`src/rtl/id_forward_scoreboard.sv`:
```
// ID-stage forwarding/hazard unit: shift scoreboard of in-flight register writers feeding
// per-operand bypass selects and a stall request. Optional stall counter: `ID_FWD_PERF_EN.
module id_forward_scoreboard #(
    parameter int ADDR_W  = 5,
    parameter int NUM_SRC = 2,
    parameter int DEPTH   = 3,
    parameter int SEL_W   = $clog2(DEPTH + 1)
) (
    input  logic                        clk,
    input  logic                        reset,
    input  logic                        advance,
    input  logic                        flush,
    input  logic                        id_valid,
    input  logic [NUM_SRC*ADDR_W-1:0]   id_src_addr,
    input  logic                        id_reg_write,
    input  logic [ADDR_W-1:0]           id_dst_addr,
    input  logic [SEL_W-1:0]            id_rdy_stage,
    output logic [NUM_SRC*SEL_W-1:0]    fwd_sel,
    output logic                        stall_id
`ifdef ID_FWD_PERF_EN
    ,
    output logic [31:0]                 stall_count
`endif
);

    // Index 1 is the youngest entry (EX); index DEPTH is the oldest still able to forward.
    logic              valid_reg [1:DEPTH];
    logic [ADDR_W-1:0] dst_reg   [1:DEPTH];
    logic [SEL_W-1:0]  rdy_reg   [1:DEPTH];

    logic [SEL_W-1:0]   rdy_clamped;
    logic               capture;
    logic [NUM_SRC-1:0] hazard_vec;

    always_comb begin
        rdy_clamped = id_rdy_stage;
        if (id_rdy_stage == '0) begin
            rdy_clamped = SEL_W'(1);
        end else if (id_rdy_stage > SEL_W'(DEPTH)) begin
            rdy_clamped = SEL_W'(DEPTH);
        end
    end

    // A stalled or flushed instruction must not be recorded; a bubble enters instead.
    assign capture = id_valid & id_reg_write & (id_dst_addr != '0) & ~stall_id & ~flush;

    always_ff @(posedge clk) begin
        if (!reset) begin
            for (int k = 1; k <= DEPTH; k++) begin
                valid_reg[k] <= 1'b0;
                dst_reg[k]   <= '0;
                rdy_reg[k]   <= '0;
            end
        end else if (advance) begin
            valid_reg[1] <= capture;
            dst_reg[1]   <= capture ? id_dst_addr : '0;
            rdy_reg[1]   <= capture ? rdy_clamped : '0;
            for (int k = 2; k <= DEPTH; k++) begin
                valid_reg[k] <= valid_reg[k-1];
                dst_reg[k]   <= dst_reg[k-1];
                rdy_reg[k]   <= rdy_reg[k-1];
            end
        end
    end

    genvar gi;
    generate
        for (gi = 0; gi < NUM_SRC; gi++) begin : g_src
            logic [ADDR_W-1:0] src_addr;
            logic [SEL_W-1:0]  sel_next;
            logic              hazard_next;

            assign src_addr = id_src_addr[gi*ADDR_W +: ADDR_W];

            // Scan oldest to youngest so the youngest match overwrites any older one.
            always_comb begin
                sel_next    = '0;
                hazard_next = 1'b0;
                for (int k = DEPTH; k >= 1; k--) begin
                    if (valid_reg[k] && (dst_reg[k] == src_addr) && (src_addr != '0)) begin
                        if (SEL_W'(k) >= rdy_reg[k]) begin
                            sel_next    = SEL_W'(k);
                            hazard_next = 1'b0;
                        end else begin
                            sel_next    = '0;
                            hazard_next = 1'b1;
                        end
                    end
                end
            end

            assign fwd_sel[gi*SEL_W +: SEL_W] = reset ? sel_next : '0;
            assign hazard_vec[gi]             = hazard_next;
        end
    endgenerate

    assign stall_id = reset & id_valid & ~flush & (|hazard_vec);

`ifdef ID_FWD_PERF_EN
    logic [31:0] stall_count_reg;

    always_ff @(posedge clk) begin
        if (!reset) begin
            stall_count_reg <= '0;
        end else if (advance && stall_id && (stall_count_reg != 32'hFFFF_FFFF)) begin
            stall_count_reg <= stall_count_reg + 32'd1;
        end
    end

    assign stall_count = stall_count_reg;
`endif

endmodule

```
`config.mk`:
```
export PLATFORM = asap7
export DESIGN_NAME = id_forward_scoreboard
export DESIGN_NICKNAME = d
export VERILOG_FILES = /design/src/rtl/id_forward_scoreboard.sv
export SDC_FILE = /design/constraint.sdc
export NUM_CORES = 1
export LEC_CHECK = 0
export ABC_AREA = 1
export ABC_CLOCK_PERIOD_IN_PS = 250
export BUFFER_PORTS_ARGS = -buffer_cell BUFx2_ASAP7_75t_R
export CAP_MARGIN = 20
export CORE_ASPECT_RATIO = 1.2
export CORE_MARGIN = 1
export CORE_UTILIZATION = 40
export CORNER = BC
export DETAILED_ROUTE_END_ITERATION = 8
export GPL_TIMING_DRIVEN = 1
export PLACE_DENSITY = 0.68
export SLEW_MARGIN = 30
export SYNTH_ARGS = -nofsm -noshare
export SYNTH_HDL_FRONTEND = slang
export SYNTH_SLANG_ARGS = --single-unit
```
`constraint.sdc`:
```
# times in ps, capacitances in fF
create_clock -name clk -period 250 [get_ports clk]
set_input_delay 50 -clock clk [delete_from_list [all_inputs] [get_ports clk]]
set_output_delay 50 -clock clk [all_outputs]
set_load 0.5 [all_outputs]
```
# Word level (Yosys, flattened, before mapping)
# Memory sizes are Yosys's and may differ from the RTL's.
# Index checks and enable logic that the tools add are counted.
[totals]
regBits = 0
ramBits = 24
in_bits = 23
mem_count = 3
[op_classes]
magnitude_cmp = 2
eq_ne = 6
n_mux = 32
bitwise_logic = 18
reduce_logical = 17
[mem_list]
columns = ["memory", "words", "width", "rd", "rd_clocked_by_memory_dff", "wr", "line_no", "text"]
rows = [
  ["dst_reg", 3, 5, 3, 0, 3, "28", "logic [ADDR_W-1:0] dst_reg [1:DEPTH];"],
  ["rdy_reg", 3, 2, 2, 0, 3, "29", "logic [SEL_W-1:0] rdy_reg [1:DEPTH];"],
  ["valid_reg", 3, 1, 3, 0, 3, "27", "logic valid_reg [1:DEPTH];"],
]
[ops]
columns = ["op", "count"]
rows = [
  ["$eq A5 B5 Y1", 6],
  ["$mux W2", 14],
  ["$mux W5", 4],
  ["$reduce_bool A5 Y1", 3],
  ["$mux W1", 14],
  ["$logic_and A1 B1 Y1", 12],
  ["$or A1 B1 Y1", 9],
  ["$and A1 B1 Y1", 7],
  ["$ge A1 B2 Y1 const A", 1],
  ["$ge A2 B2 Y1 const A", 1],
  ["$logic_not A2 Y1", 1],
  ["$not A1 Y1", 2],
  ["$reduce_or A2 Y1", 1],
]

# Depth between registers and ports, before layout
# Gate-level depths: netlist of run 1.
# An unclocked memory read counts as a cell.
[depth]
ltp_word = 13
mapped_depth = 10
depth_no_buf = 9

# Least setup slack after synthesis of run 1
# No wires, ideal clock.
[synth_path]
path_type = "input port to output port"
startpoint = "input id_src_addr[8]"
endpoint = "output stall_id"
arrival_time_ps = 153.2
t_required_ps = 200.0
setup_slack_ps = 46.8
path_stages = 8
cell_sequence = "BUFx6f XOR2x2 NAND2x2 NOR2x2 AND2x2 OAI21x1 OAI21x1 INVx1"
[synth_via]
elab_chain_len = 7
elab_cells_between_ends = 11
classes_between = "eq/ne: 2; mux: 2; bitwise: 1; reduce/logical: 6"
[synth_lines]
columns = ["item", "line_no", "text"]
rows = [
  ["start, declared", "14", "input logic [NUM_SRC*ADDR_W-1:0] id_src_addr,"],
  ["$eq A5 B5 Y1", "80", "if (valid_reg[k] && (dst_reg[k] == src_addr) && (src_addr != '0)) begin"],
  ["$logic_and A1 B1 Y1 (2 in series)", "80", ""],
  ["$mux W1", "80", ""],
  ["$mux W1 (*)", "80", ""],
  ["$reduce_or A2 Y1 (*)", "97", "assign stall_id = reset & id_valid & ~flush & (|hazard_vec);"],
  ["$and A1 B1 Y1 (*)", "97", ""],
  ["end, declared", "19", "output logic stall_id"],
]
# Every way passes the cells marked *; elsewhere a longest branch is shown, timed or not.

==> PnR_summary.wiki, run 1 <==
{| class="wikitable"
! Metric !! Value
|-
| Cell repeated most along the worst path || OAI21x1_ASAP7_75t_R
|-
| Mean post-synth cell area || 0.121 µm²
|-
| Fraction of registers with async set or reset after synthesis || 0
|-
| Core Area || ~56 µm²
|-
| Mapped Area || between 20 and 25 µm²
|-
| Worst setup path class || reg -> out
|-
| Sequential area share after synthesis || 0.273
|-
| Startpoint Class || flop
|-
| Signed area change from the synthesized netlist to the final layout || 20.5%
|-
| Leading register cell type out of synthesis || DFFHQNx1_ASAP7_75t_R
|-
| Internal cell power || roughly 180 µW
|-
| Commonest cells in the synthesized netlist || INVx1_ASAP7_75t_R, NAND2x1_ASAP7_75t_R, DFFHQNx1_ASAP7_75t_R, XOR2x2_ASAP7_75t_R, AO22x1_ASAP7_75t_R
|-
| Initial cell density of the core || 0.416
|-
| Nets in the synthesized netlist || 217
|-
| Cell at the root of the clock tree || BUFx2_ASAP7_75t_R
|-
| First drt pass iteration count || 3
|-
| Via count of the first global-routing pass || 1585
|-
| Clock Path Buffers || 2
|-
| Worst path required time || 200 ps
|-
| Setup-violating endpoint count in the final report || 0
|-
| Peak supply drop || 0.00254 V
|-
| GRT overflow || 0
|-
| Period utilisation layout || 0.991
|-
| Number of buffers created by CTS || 3
|-
| Core Rows || 30
|-
| Switching power || around 70 µW
|-
| Count of pins on the block boundary || 28
|-
| Power share of the sequential group || 0.533
|-
| # Max-Cap Violations || 0
|-
| Distinct cell type count after synthesis || 29
|-
| Die span in y || 10.4 µm
|-
| Leakage dissipation || roughly 18 nW
|-
| Clock slew seen by the registers of the worst setup and hold paths || between 20 and 30 ps
|-
| Number of vias in the routed layout || around 1600
|-
| Combinational fraction of design power || 0.206
|-
| Gp weighted congestion || 0.542
|-
| Data arrival at the endpoint of the critical path || 198 ps
|-
| Final core area utilization || 0.501
|-
| Worst clock skew on the final layout || about 2.6 ps
|-
| Die area || 93.5 µm²
|-
| Largest area contributor in the netlist || DFFHQNx1_ASAP7_75t_R
|-
| Cell type group with the largest total delay on the critical path || flip-flops
|-
| Kind of end point of the critical path || primary output
|-
| Power Dens Cells || about 9000 nW/µm²
|-
| Number of max-slew violations in the final report || 0
|-
| Yosys warns || 3
|-
| Most frequent cell after synthesis || INVx1_ASAP7_75t_R
|-
| Number of instances in the synthesized netlist || 194
|-
| Cell Count, Final, Fillers Out || slightly below 300
|-
| Global-route wire length before repair || 669 µm
|-
| Net count, final || between 200 and 300
|-
| DR WL/cell || 1.39 µm
|-
| Sinks on Clock Net || 22
|-
| DRC violation count after routing || 0
|-
| Slew margin rel. || 0.664
|-
| Worst hold margin || 24.7 ps
|-
| Antenna Diode Count || 0
|-
| Fraction of layout cells with a size suffix above 1 || 0.361
|-
| Crit path buf inv count || 2
|-
| Dpl cells || 277
|-
| Overall die width || 8.99 µm
|-
| Worst-path maximum fanout || 3
|-
| Count of routing violations after the opening detailed-route iteration || 43
|-
| Total half-perimeter wirelength after legalization and detailed placement || 343 µm
|-
| Top-area cell type share of the netlist area || 0.273
|-
| HP Class || in -> reg
|-
| Flip-flop count of the largest register, all copies and words added || 15
|-
| Slowest Stage Delay on Critical Path || slightly below 50 ps
|-
| Post-synthesis register bit count || 22
|-
| Pin count of the biggest net entering global routing || 23
|-
| Result of the run || completed
|-
| H-tree level count || 1
|-
| Final hold viol count || 0
|-
| Worst Max-Slew Pin Slew || 107 ps
|-
| Clock network fraction of total power || 0.261
|-
| Vias/cell || 5.50
|-
| Worst-skew pair later-pin latency || 35 ps
|-
| I/O Buffers || 27
|-
| DRT antenna net count || 0
|-
| TritonCTS clock tree || done
|-
| Slowest stage cell, crit path || DFFHQNx1_ASAP7_75t_R
|-
| Total track usage || 0.0566
|-
| Switching share of total power || 0.272
|-
| Shortest period the worst path allows || 248 ps
|-
| Critical path cell sequence || XOR2x2 > NAND2x1 > NOR2x1 > NAND3x1 > OAI21x1 > OAI21x1 > INVx1 > BUFx3
|-
| F_max || 4.04 GHz
|-
| Dominant cells by area after synthesis || DFFHQNx1_ASAP7_75t_R, XOR2x2_ASAP7_75t_R, NAND2x1_ASAP7_75t_R, AO22x1_ASAP7_75t_R, INVx1_ASAP7_75t_R
|-
| Setup repair after global routing missed its margin || true
|-
| Total wire length after detailed routing || 404 µm
|}
[timing repair]
action / 4_1_cts / 5_1_grt
setup endpoints to repair: 3 / 5
pin swaps: 6 / 10
hold buffers: 0 / 0
setup buffers: 7 / 2
resized for setup: 2 / 10
[kinds of logic after synthesis]
logic type,after synthesis,share of synthesized area
XOR/XNOR,20,0.137
AND/OR/NAND/NOR,67,0.288
flip-flops,22,0.273
buffers and inverters,44,0.0925
AO/OA/AOI/OAI,41,0.210
[worst reg2reg max path: stages (launching register included)]
cell and delay [ps]:
DFFHQNx1_ASAP7_75t_R 49, XOR2x2_ASAP7_75t_R 26, NAND2x1_ASAP7_75t_R 10, NOR2x1_ASAP7_75t_R 13
NAND3x1_ASAP7_75t_R 19, OAI21x1_ASAP7_75t_R 13, OAI21x1_ASAP7_75t_R 13, BUFx3_ASAP7_75t_R 16
NAND2x2_ASAP7_75t_R 14, OAI21x1_ASAP7_75t_R 14
[worst paths after layout]
check                         startpoint                          end  slack (ps)  depth (start not counted)
max          dst_reg[0][6]$_SDFFCE_PN0P_                     stall_id           2                          8
min                       id_dst_addr[4]  dst_reg[0][9]$_SDFFCE_PN0P_          25                          3
max reg2reg  dst_reg[0][6]$_SDFFCE_PN0P_  rdy_reg[1][1]$_SDFFCE_PP0P_          54                          9
min reg2reg    valid_reg[0][1]$_DFFE_PP_    valid_reg[0][1]$_DFFE_PP_          43                          1
[power groups by stage]
stage,sequential [mW],clock [mW],combinational [mW]
floorplan,0.140,0,0.0371
global placement,0.140,0,0.0508
detailed placement,0.140,0,0.0510
CTS,0.135,0.0675,0.0514
global route,0.135,0.0707,0.0545
finish,0.135,0.0661,0.0522
[final cells by class]
class,count,area (µm²)
fill,323,28.1
multi-input combinational,128,15.1
sequential,22,6.43
timing repair buffer,36,2.83
inverter,40,1.82
tap,60,1.75
clock buffer,4,0.335
[per-layer routing]
layer | wire length, µm | vias up | part of all wire | GRT usage
M7 | 0 | - | 0 | 0
M6 | 0 | 0 | 0 | 0
M5 | 20 | 0 | 0.050 | 0.0267
M4 | 30 | 19 | 0.074 | 0.0131
M3 | 196 | 67 | 0.49 | 0.113
M2 | 156 | 821 | 0.39 | 0.122
M1 | - | 687 | - | -
[cells in the final DEF (no fill, tap or decap), types with 3 or more instances in the layout]
cell type             count
OAI21x1_ASAP7_75t_R      11
BUFx3_ASAP7_75t_R        14
AOI21x1_ASAP7_75t_R       7
NOR2x2_ASAP7_75t_R        4
NAND2x2_ASAP7_75t_R       5
NAND3x1_ASAP7_75t_R       5
AO22x1_ASAP7_75t_R       14
XNOR2x2_ASAP7_75t_R       4
NOR2x1_ASAP7_75t_R       12
NAND2x1_ASAP7_75t_R      26
BUFx2_ASAP7_75t_R        25
AND2x2_ASAP7_75t_R        3
AO21x1_ASAP7_75t_R        5
INVx1_ASAP7_75t_R        35
INVx2_ASAP7_75t_R         5
XOR2x2_ASAP7_75t_R       16
AND3x1_ASAP7_75t_R        5
DFFHQNx1_ASAP7_75t_R     21
[through the flow]
stage | cell area (µm²) | setup slack (ps) | total power, mW | TNS [ps]
after floorplan | 23.5 | 46.8 | 0.177 | 0
after global placement | 26.8 | 13.9 | 0.191 | 0
after detailed placement | 26.8 | 13.4 | 0.191 | 0
after CTS | 27.8 | 0.0213 | 0.254 | 0
after global routing | 28.3 | -5.23 | 0.260 | -19.5
final | 28.3 | 2.28 | 0.253 | 0
No activity file was read; power rests on OpenSTA's default activity.
==> run 2: changes to the inputs <==
Settings changed: ABC_AREA 1 to unset, PLACE_DENSITY 0.68 to 0.69.
==> PnR_summary.wiki, run 2 <==
{| class="wikitable"
! Metric !! Value
|-
| Slowest Stage Delay on Critical Path || 53 ps (+4 ps)
|-
| Worst-path maximum fanout || 4 (+1)
|-
| Antenna Diode Count || 0 (unchanged)
|-
| DR WL/cell || 1.59 µm (+14%)
|-
| Sequential area share after synthesis || 0.317 (+0.0437)
|-
| First drt pass iteration count || 3 (unchanged)
|-
| Count of routing violations after the opening detailed-route iteration || 32 (-26%)
|-
| Cell Count, Final, Fillers Out || 258 (-11%)
|-
| Most common cell after layout, fill and taps aside || BUFx3_ASAP7_75t_R
|-
| Total placed instance area || 24.7 µm² (-8.0%)
|-
| Mapped Area || 20.2 µm² (-14%)
|-
| Die area || 83.2 µm² (-11%)
|-
| Number of vias in the routed layout || 1576 (-1.1%)
|-
| Flip-flop count of the largest register, all copies and words added || 15 (unchanged)
|-
| DRC violation count after routing || 0 (unchanged)
|-
| # Max-Cap Violations || 0 (unchanged)
|-
| Data arrival at the endpoint of the critical path || 225 ps (+27 ps)
|-
| Setup repair after global routing missed its margin || true
|-
| Worst clock skew on the final layout || 3.01 ps (+0.371 ps)
|-
| Area of all placed cells without fillers || 26.3 µm² (-6.9%)
|-
| M3 WL post-DR || 226 µm (+15%)
|-
| Largest area contributor in the netlist || DFFHQNx1_ASAP7_75t_R
|-
| Slowest stage cell, crit path || DFFHQNx2_ASAP7_75t_R
|-
| Final hold viol count || 0 (unchanged)
|-
| Core Rows || 28 (-6.7%)
|-
| Worst path required time || 200 ps (about the same)
|-
| Clock slew seen by the registers of the worst setup and hold paths || 28 ps (about the same)
|-
| Worst setup path class || reg -> out
|-
| Pin count of the biggest net entering global routing || 16 (-30%)
|-
| Worst setup margin || -25.0 ps (-27.3 ps)
|-
| H-tree level count || 1 (unchanged)
|-
| Shortest period the worst path allows || 275 ps (+27.3 ps)
|-
| Cell at the root of the clock tree || BUFx2_ASAP7_75t_R
|-
| Vias/cell || 6.11 (+11%)
|-
| Peak supply drop || 0.00221 V (-13%)
|-
| Number of max-slew violations in the final report || 0 (unchanged)
|-
| Crit path buf inv count || 1 (-1)
|-
| Core Area || 48.6 µm² (-14%)
|-
| Fraction of registers with async set or reset after synthesis || 0 (unchanged)
|-
| Overall die width || 8.49 µm (-5.6%)
|-
| Slew margin rel. || 0.781 (+0.117)
|-
| Sum of routed wire segments on M2 || 135 µm (-13%)
|-
| Period utilisation layout || 1.10 (+0.109)
|-
| F_max || 3.64 GHz (-9.9%)
|-
| Distinct cell type count after synthesis || 26 (-10%)
|-
| I/O Buffers || 27 (unchanged)
|-
| Number of instances in the synthesized netlist || 153 (-21%)
|-
| Commonest cells in the synthesized netlist || DFFHQNx1_ASAP7_75t_R, INVx1_ASAP7_75t_R, XOR2x2_ASAP7_75t_R, OA211x2_ASAP7_75t_R, NAND2x1_ASAP7_75t_R
|-
| Result of the run || finished with violations
|-
| Violated checks || setup timing
|-
| Most frequent cell after synthesis || DFFHQNx1_ASAP7_75t_R
|-
| Total half-perimeter wirelength after legalization and detailed placement || 339 µm (-1.1%)
|-
| DRT antenna net count || 0 (unchanged)
|-
| Yosys warns || 3 (unchanged)
|-
| Total track usage || 0.0649 (+0.00827)
|-
| Clock Path Buffers || 2 (unchanged)
|-
| Power Dens Cells || 10700 nW/µm² (+20%)
|-
| Nets in the synthesized netlist || 176 (-19%)
|-
| M4 routed wirelength || 19 µm (-37%)
|-
| Count of pins on the block boundary || 28 (unchanged)
|-
| Sinks on Clock Net || 22 (unchanged)
|-
| Kind of end point of the critical path || primary output
|-
| Top-area cell type share of the netlist area || 0.317 (+0.0437)
|-
| Initial cell density of the core || 0.417 (+0.000541)
|-
| TritonCTS clock tree || done
|-
| Die span in y || 9.79 µm (-5.8%)
|-
| Setup-violating endpoint count in the final report || 5 (+5)
|-
| Total wire length after detailed routing || 410 µm (+1.5%)
|-
| Number of buffers created by CTS || 3 (unchanged)
|-
| Worst-skew pair later-pin latency || 36 ps (about the same)
|-
| Number of fill cells in the layout || 246 (-24%)
|-
| Net count, final || 226 (-11%)
|-
| Critical path cell sequence || XOR2x2 > AND4x1 > AND4x2 > AO22x2 > AO21x1 > AND2x2 > BUFx3
|-
| HP Class || in -> reg
|-
| Signed area change from the synthesized netlist to the final layout || 30.1%
|-
| Global-route wire length before repair || 681 µm (+1.8%)
|-
| Dpl cells || 244 (-12%)
|-
| Leading register cell type out of synthesis || DFFHQNx1_ASAP7_75t_R
|-
| # hold bufs at CTS || 0 (unchanged)
|-
| Mean post-synth cell area || 0.132 µm² (+9.3%)
|-
| Fraction of layout cells with a size suffix above 1 || 0.559 (+0.199)
|-
| Leakage dissipation || 18.1 nW (-0.60%)
|-
| Post-synthesis register bit count || 22 (unchanged)
|-
| Startpoint Class || flop
|-
| GRT overflow || 0 (unchanged)
|-
| Top library cells by usage in the layout, fill and taps aside || BUFx3_ASAP7_75t_R, BUFx2_ASAP7_75t_R, INVx1_ASAP7_75t_R
|-
| Worst Max-Slew Pin Slew || 70.2 ps (-37.3 ps)
|-
| Cell type group with the largest total delay on the critical path || simple AND/OR/NAND/NOR gates
|-
| Dominant cells by area after synthesis || DFFHQNx1_ASAP7_75t_R, XOR2x2_ASAP7_75t_R, OA211x2_ASAP7_75t_R, NAND2x1_ASAP7_75t_R, XNOR2x2_ASAP7_75t_R
|-
| Gp weighted congestion || 0.496 (-8.6%)
|-
| Via count of the first global-routing pass || 1606 (+1.3%)
|}
[run 2: cell types whose count changed in the layout (fill, tap and decap cells not counted), moves of 4 or more]
cell,previous run,this run
OA211x2_ASAP7_75t_R,1,16
INVx1_ASAP7_75t_R,35,21
AO22x1_ASAP7_75t_R,14,1
BUFx3_ASAP7_75t_R,14,27
NAND2x1_ASAP7_75t_R,26,15
OAI21x1_ASAP7_75t_R,11,0
NOR2x1_ASAP7_75t_R,12,4
AO32x1_ASAP7_75t_R,0,7
AOI21x1_ASAP7_75t_R,7,2
INVx2_ASAP7_75t_R,5,0
NAND3x1_ASAP7_75t_R,5,0
AND4x1_ASAP7_75t_R,0,4
NOR2x2_ASAP7_75t_R,4,0
OA21x2_ASAP7_75t_R,0,4
[run 2: cell type report]
| type | instances | area (µm²) | share of cell area |
|---|---|---|---|
| Inverter | 21 | 0.919 | 0.0349 |
| Timing Repair Buffer | 50 | 4.11 | 0.156 |
| Tap cell | 56 | 1.63 | 0.0620 |
| Sequential cell | 22 | 6.44 | 0.245 |
| Multi-Input combinational cell | 105 | 12.9 | 0.489 |
| Clock buffer | 4 | 0.335 | 0.0127 |
[run 2: worst paths after layout]
path / from / to / slack (ps) / depth (start not counted)
min: id_dst_addr[2] / dst_reg[0][7]$_SDFFCE_PN0P_ / 26 / 2
max reg2reg: dst_reg[0][14]$_SDFFCE_PN0P_ / dst_reg[0][7]$_SDFFCE_PN0P_ / 12 / 8
max: dst_reg[0][12]$_SDFFCE_PN0P_ / stall_id / -25 / 7
min reg2reg: rdy_reg[1][0]$_SDFFCE_PN0P_ / rdy_reg[1][0]$_SDFFCE_PN0P_ / 48 / 2
[run 2: where the power goes]
group          internal (mW)  total, mW  switching [mW]
clock                 0.0260     0.0675          0.0415
sequential             0.138      0.144         0.00610
combinational         0.0432     0.0708          0.0276
total                  0.207      0.282          0.0752
[run 2: cell families (layout without fill, tap and decap cells)]
kind of cell / Yosys count / count (layout) / share of synthesized area
buffers and inverters: 26 / 75 / 0.0634
xor gates and xnor gates: 25 / 25 / 0.198
and+or+nand+nor: 43 / 43 / 0.206
AOI/OAI and AO/OA: 37 / 37 / 0.215
DFF: 22 / 22 / 0.317
[run 2: per-stage QoR]
stage          setup slack (ps)  TNS, ps  hold WS [ps]  total power, mW   util
6_report                  -25.0    -90.2          25.8            0.282  0.542
5_1_grt                   -31.6     -123          24.1            0.290  0.542
4_1_cts                   -26.1    -97.2          24.7            0.283  0.538
3_5_place_dp              -4.52    -13.9          46.4            0.214  0.508
3_3_place_gp              -3.55    -3.82          45.6            0.214  0.508
2_1_floorplan              30.1        0          44.8            0.193      -
[run 2: worst reg2reg max path: cells and delay by family (launching register included)]
family | cells | stage delay [ps]
buf+inv | 2 | 24
flops | 1 | 50
xor+xnor | 1 | 29
compound gates | 3 | 84
simple gates | 2 | 51
[run 2: what timing repair did]
item	CTS	global route
resized for setup	8	1
setup endpoints to repair	5	5
pin swaps	7	1
setup buffers	10	0
[run 2: metal layers]
| layer | track usage | share of wire | vias up |
|---|---|---|---|
| M1 | - | - | 640 |
| M2 | 0.119 | 0.33 | 845 |
| M5 | 0.0371 | 0.068 | 0 |
| M6 | 0 | 0 | 0 |
| M4 | 0.0114 | 0.046 | 25 |
| M7 | 0 | 0 | - |
| M3 | 0.145 | 0.55 | 66 |
